--- src/rtl/y_writer.sv ---
// y_writer: buffers finished rows, converts FloPoCo doubles to IEEE-754 and
// writes them as consecutive 8-byte words starting at base_addr.
module y_writer #(
  parameter int DEPTH       = 64,
  parameter int STALL_SLACK = 8
) (
  input  logic        clk,
  input  logic        rst,
  input  logic        push_to_y,
  input  logic [65:0] v_to_y,
  input  logic        eof,
  input  logic [47:0] base_addr,
  output logic        stall_out,
  output logic        mem_req,
  output logic [47:0] mem_addr,
  output logic [63:0] mem_data,
  input  logic        mem_stall,
  output logic        done,
  output logic        overflow
);
  localparam int AW = $clog2(DEPTH);
  logic [65:0]   r_mem [DEPTH];
  logic [AW-1:0] r_rd, r_wr;
  logic [AW:0]   r_cnt, w_cnt_nxt;
  logic [44:0]   r_idx;
  logic          r_eof_seen;
  logic          w_xfer, w_pop, w_wr, w_full;
  logic [65:0]   w_head;
  logic [63:0]   w_conv;
  assign w_xfer    = mem_req && !mem_stall;
  assign w_pop     = (r_cnt != '0) && (!mem_req || w_xfer);
  assign w_full    = r_cnt == (AW+1)'(DEPTH);
  // a push into a full FIFO is still accepted when a pop frees a slot this edge
  assign w_wr      = push_to_y && (!w_full || w_pop);
  assign w_cnt_nxt = r_cnt + (AW+1)'(w_wr) - (AW+1)'(w_pop);
  assign w_head    = r_mem[r_rd];
  assign w_conv    = w_head[65:64] == 2'b00 ? {w_head[63], 63'b0} :
                     w_head[65:64] == 2'b01 ? w_head[63:0] :
                     w_head[65:64] == 2'b10 ? {w_head[63], 11'h7FF, 52'b0} :
                                              64'h7FF8_0000_0000_0000;
  always_ff @(posedge clk)
    if (w_wr) r_mem[r_wr] <= v_to_y;
  always_ff @(posedge clk or posedge rst)
    if (rst) begin
      r_rd       <= '0;
      r_wr       <= '0;
      r_cnt      <= '0;
      r_idx      <= '0;
      r_eof_seen <= 1'b0;
      stall_out  <= 1'b0;
      overflow   <= 1'b0;
      done       <= 1'b0;
      mem_req    <= 1'b0;
      mem_addr   <= '0;
      mem_data   <= '0;
    end else begin
      r_cnt     <= w_cnt_nxt;
      stall_out <= w_cnt_nxt >= (AW+1)'(DEPTH - STALL_SLACK);
      if (w_wr) r_wr <= r_wr + 1'b1;
      if (w_pop) r_rd <= r_rd + 1'b1;
      if (push_to_y && !w_wr) overflow <= 1'b1;
      if (eof) r_eof_seen <= 1'b1;
      if (r_eof_seen && r_cnt == '0 && !mem_req && !push_to_y) done <= 1'b1;
      if (w_pop) begin
        mem_req  <= 1'b1;
        mem_addr <= base_addr + {r_idx, 3'b000};
        mem_data <= w_conv;
        r_idx    <= r_idx + 1'b1;
      end else if (w_xfer) mem_req <= 1'b0;
    end
endmodule

--- config.mk ---
export PLATFORM = ihp-sg13g2
export DESIGN_NAME = y_writer
export DESIGN_NICKNAME = d
export VERILOG_FILES = /design/src/rtl/y_writer.sv
export SDC_FILE = /design/constraint.sdc
export NUM_CORES = 2
export LEC_CHECK = 0
export BUFFER_PORTS_ARGS = -buffer_cell sg13g2_buf_2
export CAP_MARGIN = 25
export CORE_ASPECT_RATIO = 2
export CORE_MARGIN = 25
export CORE_UTILIZATION = 56
export DETAILED_ROUTE_END_ITERATION = 7
export GPL_ROUTABILITY_DRIVEN = 0
export PLACE_DENSITY = 0.75
export SETUP_SLACK_MARGIN = 0.3
export SKIP_LAST_GASP = 1
export SLEW_MARGIN = 10
export SYNTH_ARGS = -nofsm -noshare
export SYNTH_HDL_FRONTEND = slang
export SYNTH_MEMORY_MAX_BITS = 65536
export SYNTH_SLANG_ARGS = --single-unit
--- constraint.sdc ---
create_clock -name clk -period 3.1 [get_ports clk]
set_clock_uncertainty 0.15 [all_clocks]
set_input_delay 0 -clock clk [delete_from_list [all_inputs] [get_ports clk]]
set_output_delay 0 -clock clk [all_outputs]
set_load 0.005 [all_outputs]
==> run_results.csv <==
group,metric,value,unit
layout,layout.cells.most_common_list,"4403 x dfrbpq_1, 4284 x mux2_1, 4224 x tiehi, 1466 x buf_1, 1338 x mux4_1",
sta,rsz0062_at_grt,"true",
layout,drive_gt1_frac,0.09214,
sta,drv_fanout,12,
sta,layout_worst_path_cycle_share,0.9453,
die,die_width,623.0,um
run_status,status,"finished, violations left",
pwr,power.density,510.5,nW/um^2
layout,layout_commonest_cell,"dfrbpq_1",
sta,fmax,341.3,MHz
pwr,power.share.sequential,0.517,
yosys,synth_cell_type_count,37,
route,detail_route.iter0.violations,9000,
sta,max_slew_violation_count,0,
yosys,synth_seq_area_share,0.5869,
yosys,synthCells,12730,
worst_setup_path,worst-r2r-setup-slack,340,ps
yosys,dominantRegCellSynth,"dfrbpq_1",
die,pin_count,235,
global_routing,antenna_found_initial,41,
pwr,ir_worst_vdd,9.340,mV
cts,cts_tree,"done",
cts,worstSkewPairLatency,580,ps
yosys,synth.ff_latch_count,4405,
route,drtAntennaViolNets,0,
sta,layout_min_cycle_time,2930,ps
worst_setup_path,critical_path_required,3380,ps
sta,setup-tns-final,0,ps
place,dp_hpwl,656500,um
global_routing,global_route_metal3_usage,0.2105,
pwr,switching_share,0.2082,
worst_setup_path,critical_path.most_common_cell,"dlygate4sd3_1",
global_routing,globalRoute.busiestLayer,"Metal2",
pwr,comb_power_share,0.244,
run_status,failed_checks,"max-fanout violations",
yosys,post_synth_instance_area,367700,um^2
route,avgRoutedWirePerCell,46.49,um
worst_setup_path,timing.critical_path.slowest_cell_delay,430,ps
die,core,653200,um^2
cts,cts-root-to-sink-buffers,4,
global_routing,gr-usage-metal4,0.01102,
die,tap_cells,0,
flow_run,max_capacitance_violation_count,0,
die,die-area,745000,um^2
sta,slew_headroom,0.7424,
route,residual_drc,0,
layout,finalInstanceArea,447700,um^2
global_routing,grt_max_degree,17,
worst_setup_path,startpoint_type,"input port",
place,io_buffer_count,234,
global_routing,grt_first_pass_wirelength,1206000,um
layout,finish.net_count,18880,
global_routing,via_count_of_the_first_global_routing_pass,126800,
global_routing,globalRoutemetal2Util,0.3765,
worst_setup_path,critPathCaptureType,"register",
route,dr_total_vias,125400,
cts,htreeDepth,7,
worst_setup_path,path_cells,"dlygate4sd3_1 -> dlygate4sd3_1 -> buf_2 -> dlygate4sd3_1 -> inv_1 -> nor3_1 -> a21oi_1 -> o21ai_1 -> nor4_1 -> or4_1 -> nor4_2 -> a22oi_1 -> xnor2_1 -> dlygate4sd3_1 -> o21ai_1",
global_routing,globalRoute.totalOverflow,0,
cts,cts.root.buffer_cell,"buf_16",
die,start_util,0.5630,
pwr,clockPowerShare,0.239,
pwr,internal-power,181.0,mW
cts,clock_net_sink_count,4405,
route,viasPerCell,6.647,
pwr,total_switching_power,47.59,mW
worst_setup_path,crit_arrival,3210,ps
layout,syn2layout_area_growth,21.75,%
die,floorplan_die_height,1196,um
place,placedInstanceArea,407000,um^2
pwr,static-leakage-power,16450,nW
worst_setup_path,worstPathMaxFanout,8,
die,placement_row_count,302,
sta,worst-slew-pin-transition,645.9,ps
sta,report.final.hold_viol_count,0,
sta,finalSetupViolations,0,
hold_path,classification_of_the_worst_slack_hold_path,"reg2reg",
route,drt_pre_antenna_iters,5,
worst_setup_path,crit_path_top_delay_cell,"dlygate4sd3_1",
yosys,yosysWarnings,1,
worst_setup_path,timing_worst_setup_path_type,"in2reg",
cts,clkSlewWorstSetupHoldPaths,20,ps
cts,tritoncts.num_buffers,688,
yosys,synth.avg_cell_area,28.89,um^2
route,route.final.wire_length,877100,um
global_routing,grt_util_all_layers,0.1456,
## path summary, 6_finish.rpt
path / cells past startpoint / endpoint / start
max: 15 / mem_addr[46]$_DFFE_PP0P_ / base_addr[38]
min: 2 / overflow$_DFFE_PP0P_ / overflow$_DFFE_PP0P_
max reg2reg: 13 / mem_addr[23]$_DFFE_PP0P_ / r_idx[1]$_DFFE_PP0P_
min reg2reg: 2 / overflow$_DFFE_PP0P_ / overflow$_DFFE_PP0P_
max in group asynchronous: 7 / r_wr[2]$_DFFE_PP0P_ / rst
min in group asynchronous: 5 / mem_addr[21]$_DFFE_PP0P_ / rst
## registers in the layout, indices dropped and copies added, names as in the netlist
| register | count |
|---|---|
| done | 1 |
| mem_addr | 48 |
| mem_data | 64 |
| mem_req | 1 |
| overflow | 1 |
| r_cnt | 7 |
| r_eof_seen | 1 |
| r_idx | 45 |
| r_mem | 4224 |
| r_rd | 6 |
| r_wr | 6 |
| stall_out | 1 |
## cell families after synthesis
kind of cell	synth area share
AND/OR/NAND/NOR	0.01277
other	0.00001974
flip-flops	0.5869
AO/OA/AOI/OAI	0.009280
multiplexers	0.3500
XOR/XNOR	0.006079
buffers and inverters	0.03491
## cell type report
cell class                 instances  area [um^2]
antenna                           16        87.09
clock buffer                     778        35270
fill                           26230       205500
inverter                          76        415.5
multi-input combinational       6676       139100
sequential                      4405       215800
tie                             4224        30660
timing repair buffer            2692        26310
## per-stage QoR
stage | utilization | total power, mW | instances | setup slack [ps] | hold WS, ps
floorplan | - | 157.7 | 16950 | 786.4 | -44.83
global placement | 0.6231 | 172.1 | 17750 | 96.29 | 21.97
detailed placement | 0.6231 | 173.2 | 17750 | 80.48 | 28.85
CTS | 0.6846 | 227.7 | 18830 | 300.2 | 1.719
global route | 0.6853 | 234.5 | 18860 | 196.3 | 15.89
finish | 0.6854 | 228.6 | 18870 | 169.6 | 126.8
## what timing repair did
| action | 4_1_cts | 5_1_grt |
|---|---|---|
| endpoints found under the hold margin | 4229 | 1 |
| setup endpoints to repair | 120 | 883 |
| setup buffers | 0 | 24 |
| gates resized for setup | 25 | 69 |
| pin swaps | 0 | 17 |
| hold buffers | 295 | 1 |
## metal layers
layer   wire (um)  vias up
Metal5        802        -
Metal1          -    60000
Metal3     351700     3890
Metal4      45240       93
Metal2     479400    61420
## power groups by stage
| stage | logic, mW | registers [mW] | clock network [mW] |
|---|---|---|---|
| after global placement | 54.0 | 118 | 0 |
| final | 55.8 | 118 | 54.6 |
| after detailed placement | 54.6 | 119 | 0 |
| after floorplan | 43.5 | 114 | 0 |
| after CTS | 55.4 | 118 | 54.3 |
| after global routing | 58.6 | 120 | 56.4 |
## cells in the mapped netlist, types with 9 or more instances
cell,n,share of area
mux2_1,4284,0.21
dfrbpq_1,4405,0.59
a221oi_1,19,0.00075
nor2b_1,60,0.0015
inv_1,76,0.0011
nor4_1,10,0.00030
nand3_1,30,0.00074
xnor2_1,109,0.0043
a22oi_1,66,0.0019
or2_1,24,0.00059
buf_4,10,0.00039
buf_8,9,0.00058
buf_2,446,0.011
a21o_1,17,0.00059
nor3_1,24,0.00059
nand2_1,185,0.0037
o21ai_1,152,0.0038
mux4_1,1338,0.14
nor2_1,122,0.0024
buf_1,1105,0.022
and2_1,37,0.00091
nand4_1,15,0.00044
a21oi_1,91,0.0022
nand2b_1,12,0.00030
xor2_1,45,0.0018
## worst max-delay path: cells and delay by family
kind / cells / cell delay (ps)
AO/OA/AOI/OAI: 4 / 560
AND/OR/NAND/NOR: 4 / 720
buffers and inverters: 6 / 1750
XOR/XNOR: 1 / 160
Power figures use the tool's default switching activity.
